--- src/rtl/fp_mul_pkg.sv ---
// Shared constants and types for the FP multiply significand path.
package fp_mul_pkg;

    localparam int unsigned MAN_W  = 24;
    localparam int unsigned PROD_W = 2 * MAN_W;
    localparam int unsigned N_DIG  = (MAN_W + 2) / 2;
    localparam int unsigned ACC_W  = PROD_W + 2;
    localparam int unsigned PP_W   = MAN_W + 2;
    localparam int unsigned BX_W   = MAN_W + 3;
    localparam int unsigned CNT_W  = 4;

    typedef enum logic [1:0] {IDLE, BUSY, DONE} booth_state_t;
    typedef enum logic [2:0] {BZ, BP1, BP2, BM1, BM2} booth_dig_t;

endpackage

--- src/rtl/fp_booth_r4_sel.sv ---
// Radix-4 Booth triplet decode and signed partial-product select (0, +/-A, +/-2A).
module fp_booth_r4_sel
    import fp_mul_pkg::*;
(
    input  logic [2:0]       trip_i,
    input  logic [MAN_W-1:0] a_i,
    output logic [PP_W-1:0]  pp_o
);

    booth_dig_t      dig;
    logic [PP_W-1:0] a_ext;

    assign a_ext = {2'b00, a_i};

    always_comb begin
        dig = BZ;
        unique case (trip_i)
            3'b000, 3'b111: dig = BZ;
            3'b001, 3'b010: dig = BP1;
            3'b011:         dig = BP2;
            3'b100:         dig = BM2;
            3'b101, 3'b110: dig = BM1;
            default:        dig = BZ;
        endcase
    end

    always_comb begin
        pp_o = '0;
        unique case (dig)
            BZ:      pp_o = '0;
            BP1:     pp_o = a_ext;
            BP2:     pp_o = a_ext << 1;
            BM1:     pp_o = -a_ext;
            BM2:     pp_o = -(a_ext << 1);
            default: pp_o = '0;
        endcase
    end

endmodule

--- src/rtl/fp_mul_booth_seq.sv ---
// Multicycle radix-4 Booth significand multiplier: one Booth digit per cycle,
// 13-cycle latency, valid/ready on both sides.
module fp_mul_booth_seq
    import fp_mul_pkg::*;
(
    input  logic              clk,
    input  logic              rst_n,
    input  logic              in_valid,
    output logic              in_ready,
    input  logic [MAN_W-2:0]  frc_X,
    input  logic [MAN_W-2:0]  frc_Y,
    input  logic              sub_X,
    input  logic              sub_Y,
    output logic              out_valid,
    input  logic              out_ready,
    output logic [PROD_W-1:0] frc_Z_full,
    output logic              norm_n,
    output logic              busy
);

    localparam logic [CNT_W-1:0] LAST_DIG = CNT_W'(N_DIG - 1);

    booth_state_t      state_q, state_d;
    logic [MAN_W-1:0]  a_q, a_d;
    logic [BX_W-1:0]   b_q, b_d;
    logic [CNT_W-1:0]  cnt_q, cnt_d;
    logic [ACC_W-1:0]  acc_q, acc_d;
    logic [PROD_W-1:0] prod_q, prod_d;
    logic              norm_q, norm_d;

    logic [PP_W-1:0]   pp;
    logic [ACC_W-1:0]  pp_ext;
    logic [ACC_W-1:0]  pp_sh;

    // b_q holds {zero-ext, B, b[-1]} and shifts right two bits per digit,
    // so the current triplet is always b_q[2:0].
    fp_booth_r4_sel u_sel (
        .trip_i (b_q[2:0]),
        .a_i    (a_q),
        .pp_o   (pp)
    );

    assign pp_ext = {{(ACC_W-PP_W){pp[PP_W-1]}}, pp};
    assign pp_sh  = pp_ext << {cnt_q, 1'b0};

    always_comb begin
        state_d = state_q;
        a_d     = a_q;
        b_d     = b_q;
        cnt_d   = cnt_q;
        acc_d   = acc_q;
        prod_d  = prod_q;
        norm_d  = norm_q;
        unique case (state_q)
            IDLE: begin
                if (in_valid) begin
                    a_d     = {~sub_X, frc_X};
                    b_d     = {2'b00, ~sub_Y, frc_Y, 1'b0};
                    cnt_d   = '0;
                    acc_d   = '0;
                    state_d = BUSY;
                end
            end
            BUSY: begin
                acc_d = acc_q + pp_sh;
                b_d   = b_q >> 2;
                cnt_d = cnt_q + 1'b1;
                if (cnt_q == LAST_DIG) begin
                    prod_d  = acc_d[PROD_W-1:0];
                    norm_d  = acc_d[PROD_W-1];
                    state_d = DONE;
                end
            end
            DONE: begin
                if (out_ready) state_d = IDLE;
            end
            default: state_d = IDLE;
        endcase
    end

    always_ff @(posedge clk or negedge rst_n) begin
        if (!rst_n) begin
            state_q <= IDLE;
            a_q     <= '0;
            b_q     <= '0;
            cnt_q   <= '0;
            acc_q   <= '0;
            prod_q  <= '0;
            norm_q  <= 1'b0;
        end else begin
            state_q <= state_d;
            a_q     <= a_d;
            b_q     <= b_d;
            cnt_q   <= cnt_d;
            acc_q   <= acc_d;
            prod_q  <= prod_d;
            norm_q  <= norm_d;
        end
    end

    assign in_ready   = (state_q == IDLE);
    assign busy       = (state_q == BUSY);
    assign out_valid  = (state_q == DONE);
    assign frc_Z_full = prod_q;
    assign norm_n     = norm_q;

    // Unsigned operands guarantee a non-negative product below 2^48.
    a_acc_range: assert property (@(posedge clk) disable iff (!rst_n)
        (state_q == BUSY && cnt_q == LAST_DIG) |-> (acc_d[ACC_W-1:PROD_W] == '0));

endmodule

--- config.mk ---
export PLATFORM = ihp-sg13g2
export DESIGN_NAME = fp_mul_booth_seq
export DESIGN_NICKNAME = d
export VERILOG_FILES = /design/src/rtl/fp_mul_pkg.sv /design/src/rtl/fp_booth_r4_sel.sv /design/src/rtl/fp_mul_booth_seq.sv
export SDC_FILE = /design/constraint.sdc
export NUM_CORES = 1
export LEC_CHECK = 0
export ABC_AREA = 1
export BUFFER_PORTS_ARGS = -buffer_cell sg13g2_buf_4
export CAP_MARGIN = 0
export CORE_UTILIZATION = 50
export CTS_BUF_LIST = sg13g2_buf_4 sg13g2_buf_8 sg13g2_buf_16
export DETAILED_ROUTE_END_ITERATION = 8
export HOLD_SLACK_MARGIN = 0.08
export PLACE_DENSITY = 0.68
export SETUP_SLACK_MARGIN = 0.1
export SLEW_MARGIN = 20
export SYNTH_ARGS = -nofsm -noshare
export SYNTH_HDL_FRONTEND = slang
export SYNTH_SLANG_ARGS = --single-unit
--- constraint.sdc ---
create_clock -name clk -period 6 [get_ports clk]
set_clock_uncertainty 0.05 [all_clocks]
set_input_delay 0.6 -clock clk [delete_from_list [all_inputs] [get_ports clk]]
set_output_delay 0.6 -clock clk [all_outputs]
set_load 0.01 [all_outputs]
==> metrics.txt, run 1 <==
# TYPE chip_impl_metric gauge
chip_impl_metric{name="gp_routability_congestion",unit=""} 0.526
chip_impl_info{name="tritoncts",value="built"} 1
chip_impl_info{name="most_frequent_standard_cell_in_the_layout_excluding_fill_and_tap_cells",value="nand2_1"} 1
chip_impl_metric{name="drc",unit=""} 0
chip_impl_metric{name="yosysSeqAreaShare",unit=""} 0.391
chip_impl_metric{name="critical_path.max_fanout",unit=""} 5
chip_impl_info{name="layout.cells.most_common_list",value="nand2_1, nand3_1, inv_1"} 1
chip_impl_info{name="rsz0062_at_grt",value="false"} 1
chip_impl_metric{name="grt_pass1_wl",unit="mm"} 65.0
chip_impl_metric{name="postSynthAreaPerCell",unit="sq um"} 12.5
chip_impl_metric{name="avg_wl_per_cell",unit="microns"} 23.9
chip_impl_metric{name="timing.final.crit_period",unit="ns"} 4.65
chip_impl_metric{name="die-area",unit="sq um"} 52700
chip_impl_metric{name="ant_nets",unit=""} 0
chip_impl_metric{name="drive_above_1_share",unit=""} 0.133
chip_impl_info{name="cts.root.buffer_cell",value="buf_8"} 1
chip_impl_metric{name="whs",unit="ns"} 0.239
chip_impl_metric{name="fanout_violations",unit=""} 1
chip_impl_metric{name="final_max_slew_viol_count",unit=""} 0
chip_impl_metric{name="grtUsageTotal",unit=""} 0.104
chip_impl_info{name="grt-busiest-layer",value="Metal2"} 1
chip_impl_metric{name="worst_slew_margin_rel",unit=""} 0.839
chip_impl_metric{name="drt_first_iter_violations",unit=""} 505
chip_impl_metric{name="post_synth_instance_area",unit="sq um"} 18900
chip_impl_metric{name="cts_buffers",unit=""} 49
chip_impl_metric{name="setup_viol_count_final",unit=""} 0
chip_impl_metric{name="nNetsFinal",unit=""} 1764
chip_impl_metric{name="cp.required",unit="ns"} 6.19
chip_impl_metric{name="dp_slack",unit="ns"} 1.43
chip_impl_metric{name="tritoncts_num_sinks",unit=""} 151
chip_impl_metric{name="grtUsagemetal4",unit=""} 0.00124
chip_impl_metric{name="gr_util_metal3",unit=""} 0.177
chip_impl_metric{name="worst_hold_path.num_cells",unit=""} 2
chip_impl_metric{name="mapped_cells",unit=""} 1516
chip_impl_metric{name="half_perimeter_wire_length_after_detailed_placement",unit="mm"} 33.5
chip_impl_metric{name="firstDrtPassIters",unit=""} 4
chip_impl_metric{name="post_cts.repair.setup_buffers",unit=""} 0
chip_impl_metric{name="hold_viol",unit=""} 0
chip_impl_metric{name="cts.path.max_buffers",unit=""} 3
chip_impl_metric{name="via_count_of_the_first_global_routing_pass",unit=""} 10419
chip_impl_metric{name="clk_transition_reported_paths",unit="ns"} 0.02
chip_impl_metric{name="grt-ovfl-total",unit=""} 0
chip_impl_metric{name="syn-num-nets",unit=""} 1568
chip_impl_info{name="timing.critical_path.mode_cell",value="nand2_2"} 1
chip_impl_metric{name="worst-r2r-cell-count",unit=""} 42
chip_impl_info{name="worst_path_slowest_cell",value="nand4_1"} 1
chip_impl_info{name="failed_checks",value="fanout limit"} 1
chip_impl_metric{name="via_count",unit=""} 10332
chip_impl_metric{name="cts_htree_levels",unit=""} 5
chip_impl_info{name="setup.worst_path.class",value="flip-flop to flip-flop"} 1
chip_impl_metric{name="maximum_number_of_pins_on_one_net_before_global_route_repair",unit=""} 17
chip_impl_info{name="status",value="finished with violations"} 1
chip_impl_metric{name="clock_insertion_delay_at_the_later_pin_of_the_skew_report",unit="ns"} 0.37
chip_impl_metric{name="setup_tns",unit="ns"} 0
chip_impl_info{name="worst_setup_path_end_kind",value="flip-flop"} 1
chip_impl_metric{name="wl",unit="mm"} 41.1
chip_impl_metric{name="drt-vias-per-instance",unit=""} 6.01
chip_impl_metric{name="synthToLayoutAreaGrowth",unit="%"} 17.4
chip_impl_metric{name="timing_worst_slew_pin_value",unit="ns"} 0.403
chip_impl_info{name="hold_path_class",value="flip-flop to flip-flop"} 1
chip_impl_metric{name="yosys_register_bits",unit=""} 151
chip_impl_metric{name="placeable_area",unit="sq um"} 37400
chip_impl_metric{name="design_area",unit="sq um"} 22200
chip_impl_metric{name="period_share",unit=""} 0.776
chip_impl_metric{name="maxCapViolations",unit=""} 0
chip_impl_metric{name="metal2_track_utilization_from_global_routing",unit=""} 0.244
chip_impl_metric{name="die_width",unit="microns"} 230
chip_impl_metric{name="wl_metal2",unit="mm"} 20.6
chip_impl_metric{name="detailroute.wirelength.metal4",unit="mm"} 1.25
chip_impl_info{name="synth_flop_cell",value="dfrbpq_1"} 1
chip_impl_metric{name="yosys_warnings",unit=""} 1
chip_impl_metric{name="achievable-frequency",unit="GHz"} 0.215
chip_impl_metric{name="final_critical_path_setup_slack",unit="ns"} 1.35
chip_impl_metric{name="detailed_place.area",unit="sq um"} 20700
chip_impl_metric{name="grt_antenna_before_repair",unit=""} 0
chip_impl_metric{name="start_util",unit=""} 0.507
chip_impl_metric{name="crit_arrival",unit="ns"} 4.85
chip_impl_metric{name="synthDistinctLibCells",unit=""} 33
chip_impl_metric{name="floorplan.rows",unit=""} 51
chip_impl_metric{name="io_buffers",unit=""} 103
chip_impl_info{name="start_kind",value="flip-flop"} 1
chip_impl_metric{name="antennaDiodeCount",unit=""} 0
chip_impl_metric{name="ios",unit=""} 104
chip_impl_metric{name="max_stage_delay",unit="ns"} 0.32
chip_impl_metric{name="route.metal3.wl",unit="mm"} 19.2
chip_impl_metric{name="die_h",unit="microns"} 230
chip_impl_metric{name="num_tap_cells",unit=""} 0
chip_impl_metric{name="cts_resized",unit=""} 0
chip_impl_metric{name="hold_buffers_post_cts",unit=""} 0
## metrics by stage
stage                     instances  utilization
final                          1719        0.595
after global routing           1719        0.595
after CTS                      1719        0.595
after detailed placement       1661        0.553
after global placement         1661        0.553
after floorplan                1516            -
## registers in the layout, indices dropped and copies added (netlist names)
name / count
frc_Z_full: 48
cnt_q: 4
a_q: 24
b_q: 25
state_q: 2
acc_q: 48
## cell usage after synthesis (2+ instances only)
cell      number  area (sq um)
nor2b_1       12           109
buf_4          6          87.1
nand2_1      343          2490
nor3_2         2          32.7
nand2_2       52           566
nor4_1         2          21.8
o21ai_1      139          1260
inv_1        157           855
a22oi_1       23           250
a21oi_2        6          87.1
nor2_1       122           885
nand3b_1       4          50.8
nor3_1         9          81.6
buf_1         58           421
nand2b_1      24           218
nand3_1      174          1580
a21o_1        16           203
dfrbpq_1     151          7400
nand4_1        8          87.1
xnor2_1       53           769
and3_1         5          63.5
nor2_2        10           109
and2_1         4          36.3
a221oi_1       4          58.1
mux2_1         2          36.3
inv_2          5          36.3
a21oi_1      110           998
buf_2         10          90.7
## cell type report
type                            count  area (sq um)
Fill cell                        2158         15200
Multi-Input combinational cell   1129         10100
Sequential cell                   151          7400
Timing Repair Buffer              219          2340
Clock buffer                       49          1500
Inverter                          162           891
Clock inverter                      9          49.0
## critical path: cells and delay by family (launching register included)
family | cells | cell delay [ns]
and+or+nand+nor | 40 | 4.07
xor gates and xnor gates | 1 | 0.10
AOI/OAI and AO/OA | 1 | 0.08
DFF | 1 | 0.24
## routing by layer
metal	up-vias	share of wire
Metal1	5452	-
Metal4	2	0.030
Metal2	4675	0.50
Metal5	-	0.00027
Metal3	203	0.47
## cell families (layout without fill, tap and decap cells)
kind of cell	after synthesis	count (layout)	share of synthesized area
and+or+nand+nor	774	774	0.336
AOI/OAI and AO/OA	299	299	0.152
muxes	2	2	0.00192
DFF	151	151	0.391
xor gates and xnor gates	54	54	0.0414
buffers and inverters	236	439	0.0786
## final timing paths
| path | slack (ns) | end | startpoint |
|---|---|---|---|
| setup / recovery | 1.35 | frc_Z_full[43] | a_q[1] |
| hold reg to reg | 0.24 | frc_Z_full[19] | frc_Z_full[19] |
| hold / removal | 0.24 | frc_Z_full[19] | frc_Z_full[19] |
| min in group asynchronous | 0.55 | frc_Z_full[40] | rst_n |
| max in group asynchronous | 4.30 | acc_q[15] | rst_n |
| setup reg to reg | 1.35 | frc_Z_full[43] | a_q[1] |
Power of run 1 is left out: the tool's default activity adds up to more than one toggle a clock period on the data nets, which glitch-free logic cannot reach.
==> run 2: changes to the inputs <==
--- a/config.mk
+++ b/config.mk
@@ -5,14 +5,14 @@
 export SDC_FILE = /design/constraint.sdc
 export NUM_CORES = 1
 export LEC_CHECK = 0
-export ABC_AREA = 1
+export ABC_AREA = 0
 export BUFFER_PORTS_ARGS = -buffer_cell sg13g2_buf_4
 export CAP_MARGIN = 0
 export CORE_UTILIZATION = 50
 export CTS_BUF_LIST = sg13g2_buf_4 sg13g2_buf_8 sg13g2_buf_16
 export DETAILED_ROUTE_END_ITERATION = 8
 export HOLD_SLACK_MARGIN = 0.08
-export PLACE_DENSITY = 0.68
+export PLACE_DENSITY = 0.69
 export SETUP_SLACK_MARGIN = 0.1
 export SLEW_MARGIN = 20
 export SYNTH_ARGS = -nofsm -noshare
==> constraint.sdc (replaced) <==
create_clock -name clk -period 4 [get_ports clk]
set_clock_uncertainty 0.05 [all_clocks]
set_input_delay 0.4 -clock clk [delete_from_list [all_inputs] [get_ports clk]]
set_output_delay 0.4 -clock clk [all_outputs]
set_load 0.01 [all_outputs]
==> run 2 against run 1 <==
Against the previous run: the flow finishes with violations (fanout limit, setup timing); worst setup slack worse by 1.7 ns; core utilization up 1.6 points; first-iteration DRC count grew 140%; area after synthesis up 34%; via count rose by 49%; routed wire length is 49% higher; count of clock-buffer cells in the layout unchanged; design area rose by 38%; sequential share of layout area is 9.1 points lower; final cell count is 38% higher; die area rose by 28%; maximum frequency rose by 5.9%; largest cell class unchanged.
==> metrics.txt, run 2 <==
# TYPE chip_impl_metric gauge
chip_impl_info{name="setup.worst_path.class",value="flip-flop to flip-flop"} 1
chip_impl_metric{name="synthDistinctLibCells",unit=""} 40
chip_impl_metric{name="grtUsageTotal",unit=""} 0.116
chip_impl_info{name="rsz0062_at_grt",value="true"} 1
chip_impl_info{name="synth_flop_cell",value="dfrbpq_1"} 1
chip_impl_metric{name="period_share",unit=""} 1.10
chip_impl_metric{name="setup_viol_count_final",unit=""} 34
chip_impl_metric{name="cts_buffers",unit=""} 49
chip_impl_metric{name="cts.path.max_buffers",unit=""} 3
chip_impl_metric{name="drc",unit=""} 0
chip_impl_info{name="synthMostInstantiatedCell",value="o21ai_1"} 1
chip_impl_info{name="worst_hold_path.endpoint",value="b_q[24]"} 1
chip_impl_metric{name="synthDominantCellAreaShare",unit=""} 0.292
chip_impl_metric{name="post_synth_instance_area",unit="sq um"} 25400
chip_impl_metric{name="ant_nets",unit=""} 0
chip_impl_metric{name="floorplan.rows",unit=""} 59
chip_impl_metric{name="drt_first_iter_violations",unit=""} 1210
chip_impl_metric{name="avg_wl_per_cell",unit="microns"} 25.8
chip_impl_metric{name="hold_buffers_post_cts",unit=""} 0
chip_impl_metric{name="clock_insertion_delay_at_the_later_pin_of_the_skew_report",unit="ns"} 0.38
chip_impl_info{name="rr_endpoint",value="acc_q[39]"} 1
chip_impl_metric{name="filler_cell_count",unit=""} 2750
chip_impl_metric{name="critical_path.max_fanout",unit=""} 5
chip_impl_metric{name="worst_hold_path.num_cells",unit=""} 2
chip_impl_info{name="hold_path_class",value="input port to flip-flop"} 1
chip_impl_metric{name="placeable_area",unit="sq um"} 50100
chip_impl_metric{name="grt_antenna_before_repair",unit=""} 0
chip_impl_info{name="timing.critical_path.max_delay_family",value="compound AO/OA/AOI/OAI gates"} 1
chip_impl_metric{name="final_critical_path_setup_slack",unit="ns"} -0.393
chip_impl_info{name="timing.critical_path.mode_cell",value="o21ai_1"} 1
chip_impl_metric{name="drt-vias-per-instance",unit=""} 6.49
chip_impl_metric{name="cp_buf_inv_count",unit=""} 4
chip_impl_metric{name="start_util",unit=""} 0.506
chip_impl_metric{name="yosys_register_bits",unit=""} 151
chip_impl_info{name="failed_checks",value="fanout limit, setup timing"} 1
chip_impl_info{name="status",value="finished with violations"} 1
chip_impl_info{name="synth.cells.most_frequent",value="o21ai_1, nand2_1, buf_1"} 1
chip_impl_info{name="timing.hold.worst.start",value="sub_Y"} 1
chip_impl_metric{name="grt-ovfl-total",unit=""} 0
chip_impl_metric{name="cp.required",unit="ns"} 4.21
chip_impl_metric{name="ios",unit=""} 104
chip_impl_info{name="synth_top_area_cell",value="dfrbpq_1"} 1
chip_impl_metric{name="area_taken_by_multi_input_logic_gates",unit="sq um"} 15100
chip_impl_metric{name="via_count",unit=""} 15444
chip_impl_metric{name="syn-num-nets",unit=""} 1961
chip_impl_metric{name="area.sequential",unit="sq um"} 7400
chip_impl_metric{name="gp_routability_congestion",unit=""} 0.529
chip_impl_metric{name="max_stage_delay",unit="ns"} 0.27
chip_impl_metric{name="firstDrtPassIters",unit=""} 7
chip_impl_metric{name="fanout_violations",unit=""} 1
chip_impl_info{name="setup_crit_start",value="a_q[1]"} 1
chip_impl_metric{name="tritoncts_num_sinks",unit=""} 151
chip_impl_info{name="cts.root.buffer_cell",value="buf_8"} 1
chip_impl_info{name="layout.cells.most_common_list",value="buf_1, o21ai_1, nand2_1"} 1
chip_impl_metric{name="num_tap_cells",unit=""} 0
chip_impl_metric{name="die-area",unit="sq um"} 67700
chip_impl_metric{name="final_max_slew_viol_count",unit=""} 0
chip_impl_metric{name="reg_to_reg_setup_timing_slack",unit="ns"} -0.39
chip_impl_metric{name="clk_transition_reported_paths",unit="ns"} 0.04
chip_impl_metric{name="drive_above_1_share",unit=""} 0.132
chip_impl_metric{name="mapped_cells",unit=""} 1909
chip_impl_metric{name="postSynthAreaPerCell",unit="sq um"} 13.3
chip_impl_metric{name="die_width",unit="microns"} 260
chip_impl_metric{name="achievable-frequency",unit="GHz"} 0.228
chip_impl_metric{name="half_perimeter_wire_length_after_detailed_placement",unit="mm"} 48.2
chip_impl_metric{name="maxCapViolations",unit=""} 0
chip_impl_metric{name="worst_slew_margin_rel",unit=""} 0.830
chip_impl_metric{name="nNetsFinal",unit=""} 2423
chip_impl_metric{name="synthToLayoutAreaGrowth",unit="%"} 20.6
chip_impl_metric{name="maximum_number_of_pins_on_one_net_before_global_route_repair",unit=""} 17
chip_impl_metric{name="timing_worst_slew_pin_value",unit="ns"} 0.426
chip_impl_metric{name="setup_tns",unit="ns"} -9.42
chip_impl_metric{name="worst-r2r-cell-count",unit=""} 28
chip_impl_info{name="worst_setup_path_end_kind",value="flip-flop"} 1
chip_impl_metric{name="antennaDiodeCount",unit=""} 0
chip_impl_info{name="synth_top_cells_by_area",value="dfrbpq_1, o21ai_1, nand2_1"} 1
chip_impl_info{name="tritoncts",value="built"} 1
chip_impl_metric{name="crit_arrival",unit="ns"} 4.60
chip_impl_metric{name="hold_viol",unit=""} 0
chip_impl_metric{name="timing.final.crit_period",unit="ns"} 4.39
chip_impl_info{name="ff_to_ff_start",value="a_q[1]"} 1
chip_impl_metric{name="yosysSeqAreaShare",unit=""} 0.292
chip_impl_metric{name="wl",unit="mm"} 61.4
chip_impl_info{name="start_kind",value="flip-flop"} 1
chip_impl_metric{name="io_buffers",unit=""} 103
chip_impl_metric{name="die_h",unit="microns"} 260
chip_impl_metric{name="cts_htree_levels",unit=""} 5
chip_impl_metric{name="yosys_warnings",unit=""} 1
chip_impl_metric{name="via_count_of_the_first_global_routing_pass",unit=""} 14871
chip_impl_info{name="most_frequent_standard_cell_in_the_layout_excluding_fill_and_tap_cells",value="buf_1"} 1
chip_impl_metric{name="grt_pass1_wl",unit="mm"} 95.9
chip_impl_info{name="worst_path_slowest_cell",value="or4_1"} 1
==> run 2: layer usage <==
metal,wire length [microns],vias up,global-route usage
Metal1,-,7612,-
Metal2,29600,7125,0.287
Metal3,26800,698,0.183
Metal4,4900,9,0.00655
Metal5,71,-,0
==> run 2: area by class of cell <==
class	count	share of cell area
Multi-Input combinational cell	1406	0.494
Inverter	85	0.0154
Clock buffer	49	0.0492
Timing Repair Buffer	678	0.198
Clock inverter	9	0.00160
Sequential cell	151	0.242
==> run 2: through the flow <==
step | hold WS [ns] | utilization | cells | cell area, sq um | worst slack [ns]
after floorplan | 0.212 | - | 1909 | 25400 | 0.0364
after global placement | 0.221 | 0.559 | 2219 | 28000 | -0.195
after detailed placement | 0.225 | 0.559 | 2221 | 28000 | -0.406
after CTS | 0.127 | 0.603 | 2341 | 30200 | -0.110
after global routing | 0.117 | 0.611 | 2378 | 30600 | -0.582
final | 0.138 | 0.611 | 2378 | 30600 | -0.393
==> run 2: cells by family (layout without fill, tap and decap cells) <==
kind of cell	Yosys count	after routing	share of synthesized area
AO/OA/AOI/OAI	510	510	0.207
multiplexers	81	81	0.0722
flip-flops	151	151	0.292
buffers and inverters	352	821	0.120
XOR/XNOR	94	94	0.0538
AND/OR/NAND/NOR	721	721	0.255
==> run 2: how the worst max path moves through the flow <==
stage / to / slack [ns] / cells past startpoint
global placement: acc_q[44] / -0.19 / 28
global route: frc_Z_full[46] / -0.58 / 35
floorplan: acc_q[39] / 0.04 / 33
detailed placement: frc_Z_full[45] / -0.41 / 28
finish: acc_q[39] / -0.39 / 28
CTS: acc_q[47] / -0.11 / 31
==> run 2: timing repair <==
action | in CTS | in global routing
endpoints found under the hold margin | 0 | 0
resized for setup | 36 | 36
setup buffers | 62 | 37
pin swaps | 56 | 66
endpoints found under the setup margin | 35 | 42
gates cloned | 0 | 0
Power of run 2 is left out for the same reason.
==> run 3: changes to the inputs <==
==> constraint.sdc (replaced) <==
create_clock -name clk -period 3.57 [get_ports clk]
set_clock_uncertainty 0.05 [all_clocks]
set_input_delay 0.357 -clock clk [delete_from_list [all_inputs] [get_ports clk]]
set_output_delay 0.357 -clock clk [all_outputs]
set_load 0.01 [all_outputs]
==> run 3 against run 2 <==
Against the previous run: the run still ends with fanout limit, setup timing unresolved; sequential cell count is the same; routed wire length grew 7.5%; register-to-register slack lost 0.72 ns; die area is the same; core utilization grew 3.6 points; critical path depth grew 14; final cell count grew 8.5%; via count grew 6.3%; critical path type unchanged; largest cell class unchanged; highest routed layer unchanged.
==> metrics.txt, run 3 (synthesis gave the netlist of run 2 again) <==
# TYPE chip_impl_metric gauge
chip_impl_info{name="status",value="finished with violations"} 1
chip_impl_info{name="failed_checks",value="fanout limit, setup timing"} 1
chip_impl_info{name="hold_path_class",value="input port to flip-flop"} 1
chip_impl_metric{name="synthToLayoutAreaGrowth",unit="%"} 27.8
chip_impl_metric{name="fanout_violations",unit=""} 1
chip_impl_metric{name="die_width",unit="microns"} 260
chip_impl_info{name="timing.critical_path.max_delay_family",value="buffers and inverters"} 1
chip_impl_metric{name="utilization_of_the_core_after_routing",unit=""} 0.647
chip_impl_info{name="worst_path_slowest_cell",value="a221oi_1"} 1
chip_impl_metric{name="filler_cell_count",unit=""} 2622
chip_impl_metric{name="achievable-frequency",unit="GHz"} 0.214
chip_impl_metric{name="ant_nets",unit=""} 0
chip_impl_metric{name="dp_slack",unit="ns"} -0.651
chip_impl_metric{name="drt-vias-per-instance",unit=""} 6.37
chip_impl_info{name="layout.cells.most_common_list",value="buf_1, o21ai_1, nand2_1"} 1
chip_impl_metric{name="ios",unit=""} 104
chip_impl_info{name="worst_setup_path_end_kind",value="flip-flop"} 1
chip_impl_metric{name="die-area",unit="sq um"} 67700
chip_impl_info{name="tritoncts",value="built"} 1
chip_impl_metric{name="cp_buf_inv_count",unit=""} 25
chip_impl_metric{name="final_max_slew_viol_count",unit=""} 0
chip_impl_metric{name="antennaDiodeCount",unit=""} 0
chip_impl_metric{name="worst_slew_margin_rel",unit=""} 0.831
chip_impl_metric{name="period_share",unit=""} 1.31
chip_impl_metric{name="tritoncts_num_sinks",unit=""} 151
chip_impl_info{name="cts.root.buffer_cell",value="buf_8"} 1
chip_impl_metric{name="grtUsageTotal",unit=""} 0.123
chip_impl_metric{name="grt_antenna_before_repair",unit=""} 0
chip_impl_metric{name="detailroute.wirelength.metal4",unit="mm"} 6.11
chip_impl_metric{name="design_area",unit="sq um"} 32400
chip_impl_info{name="start_kind",value="flip-flop"} 1
chip_impl_metric{name="placeable_area",unit="sq um"} 50100
chip_impl_metric{name="floorplan.rows",unit=""} 59
chip_impl_metric{name="max_stage_delay",unit="ns"} 0.23
chip_impl_metric{name="setup_viol_count_final",unit=""} 58
chip_impl_metric{name="half_perimeter_wire_length_after_detailed_placement",unit="mm"} 48.7
chip_impl_metric{name="route.metal3.wl",unit="mm"} 28.1
chip_impl_metric{name="via_count_of_the_first_global_routing_pass",unit=""} 15820
chip_impl_metric{name="crit_arrival",unit="ns"} 4.88
chip_impl_metric{name="cts_htree_levels",unit=""} 5
chip_impl_metric{name="start_util",unit=""} 0.506
chip_impl_metric{name="critical_path.max_fanout",unit=""} 7
chip_impl_metric{name="avg_wl_per_cell",unit="microns"} 25.6
chip_impl_info{name="most_frequent_standard_cell_in_the_layout_excluding_fill_and_tap_cells",value="buf_1"} 1
chip_impl_info{name="timing.critical_path.mode_cell",value="buf_1"} 1
chip_impl_metric{name="wl_metal2",unit="mm"} 31.7
chip_impl_metric{name="io_buffers",unit=""} 103
chip_impl_metric{name="die_h",unit="microns"} 260
chip_impl_metric{name="grt_pass1_wl",unit="mm"} 102
chip_impl_info{name="setup.worst_path.class",value="flip-flop to flip-flop"} 1
chip_impl_metric{name="timing_worst_slew_pin_value",unit="ns"} 0.425
chip_impl_metric{name="maximum_number_of_pins_on_one_net_before_global_route_repair",unit=""} 17
chip_impl_metric{name="drive_above_1_share",unit=""} 0.143
chip_impl_metric{name="cts.path.max_buffers",unit=""} 3
chip_impl_info{name="rsz0062_at_grt",value="true"} 1
chip_impl_metric{name="grt-ovfl-total",unit=""} 0
chip_impl_metric{name="clock_insertion_delay_at_the_later_pin_of_the_skew_report",unit="ns"} 0.37
chip_impl_metric{name="clk_transition_reported_paths",unit="ns"} 0.03
chip_impl_metric{name="maxCapViolations",unit=""} 0
chip_impl_metric{name="cts_buffers",unit=""} 49
chip_impl_metric{name="wl",unit="mm"} 66.0
chip_impl_metric{name="via_count",unit=""} 16422
chip_impl_metric{name="detailed_place.area",unit="sq um"} 29000
chip_impl_metric{name="drt_first_iter_violations",unit=""} 1180
chip_impl_metric{name="nNetsFinal",unit=""} 2624
chip_impl_metric{name="gp_routability_congestion",unit=""} 0.514
chip_impl_metric{name="cp.required",unit="ns"} 3.77
chip_impl_metric{name="timing.final.crit_period",unit="ns"} 4.68
chip_impl_metric{name="final_critical_path_setup_slack",unit="ns"} -1.11
chip_impl_metric{name="drc",unit=""} 0
chip_impl_metric{name="firstDrtPassIters",unit=""} 5
chip_impl_metric{name="hold_viol",unit=""} 0
chip_impl_metric{name="whs",unit="ns"} 0.127
chip_impl_metric{name="num_tap_cells",unit=""} 0
==> run 3: final timing paths <==
path                                  endpoint  cells after the start      from  slack [ns]
worst max register to register       acc_q[23]                     42    a_q[0]       -1.11
worst min register to register         b_q[21]                      2   b_q[21]        0.23
max in group asynchronous               a_q[1]                      5     rst_n        2.44
min in group asynchronous       frc_Z_full[34]                      2     rst_n        0.28
worst max-delay path                 acc_q[23]                     42    a_q[0]       -1.11
worst min-delay path                    a_q[4]                      2  frc_X[4]        0.13
==> run 3: area by class of cell <==
class / count / area [sq um] / area share
inverter: 85 / 479 / 0.0148
sequential: 151 / 7410 / 0.229
multi-input combinational: 1406 / 15200 / 0.469
timing repair buffer: 879 / 7760 / 0.239
clock inverter: 9 / 49.0 / 0.00151
clock buffer: 49 / 1500 / 0.0464
==> run 3: worst register-to-register path, delay by kind of cell (launching register included) <==
kind                   cells  stage delay [ns]
buffers and inverters     25             1.97
AOI/OAI and AO/OA         10             1.38
and+or+nand+nor            7             0.93
DFF                        1             0.20
==> run 3: per-layer routing <==
metal	global-route usage	vias up	part of all wire
Metal3	0.190	915	0.43
Metal4	0.00986	15	0.093
Metal1	-	8041	-
Metal5	0	-	0.0018
Metal2	0.307	7451	0.48
==> run 3: what timing repair did <==
action	4_1_cts	5_1_grt
setup buffers	136	38
hold buffers	2	0
resized for setup	47	96
pin swaps	51	73
hold endpoints to repair	2	0
gates cloned	0	0
setup endpoints to repair	44	66
==> run 3: metrics by stage <==
step | std cells | TNS, ns
after global routing | 2579 | -53.78
after CTS | 2541 | -19.29
after floorplan | 1909 | -6.70
after global placement | 2345 | -10.95
final | 2579 | -38.47
after detailed placement | 2345 | -15.75
Power of run 3 is left out for the same reason.
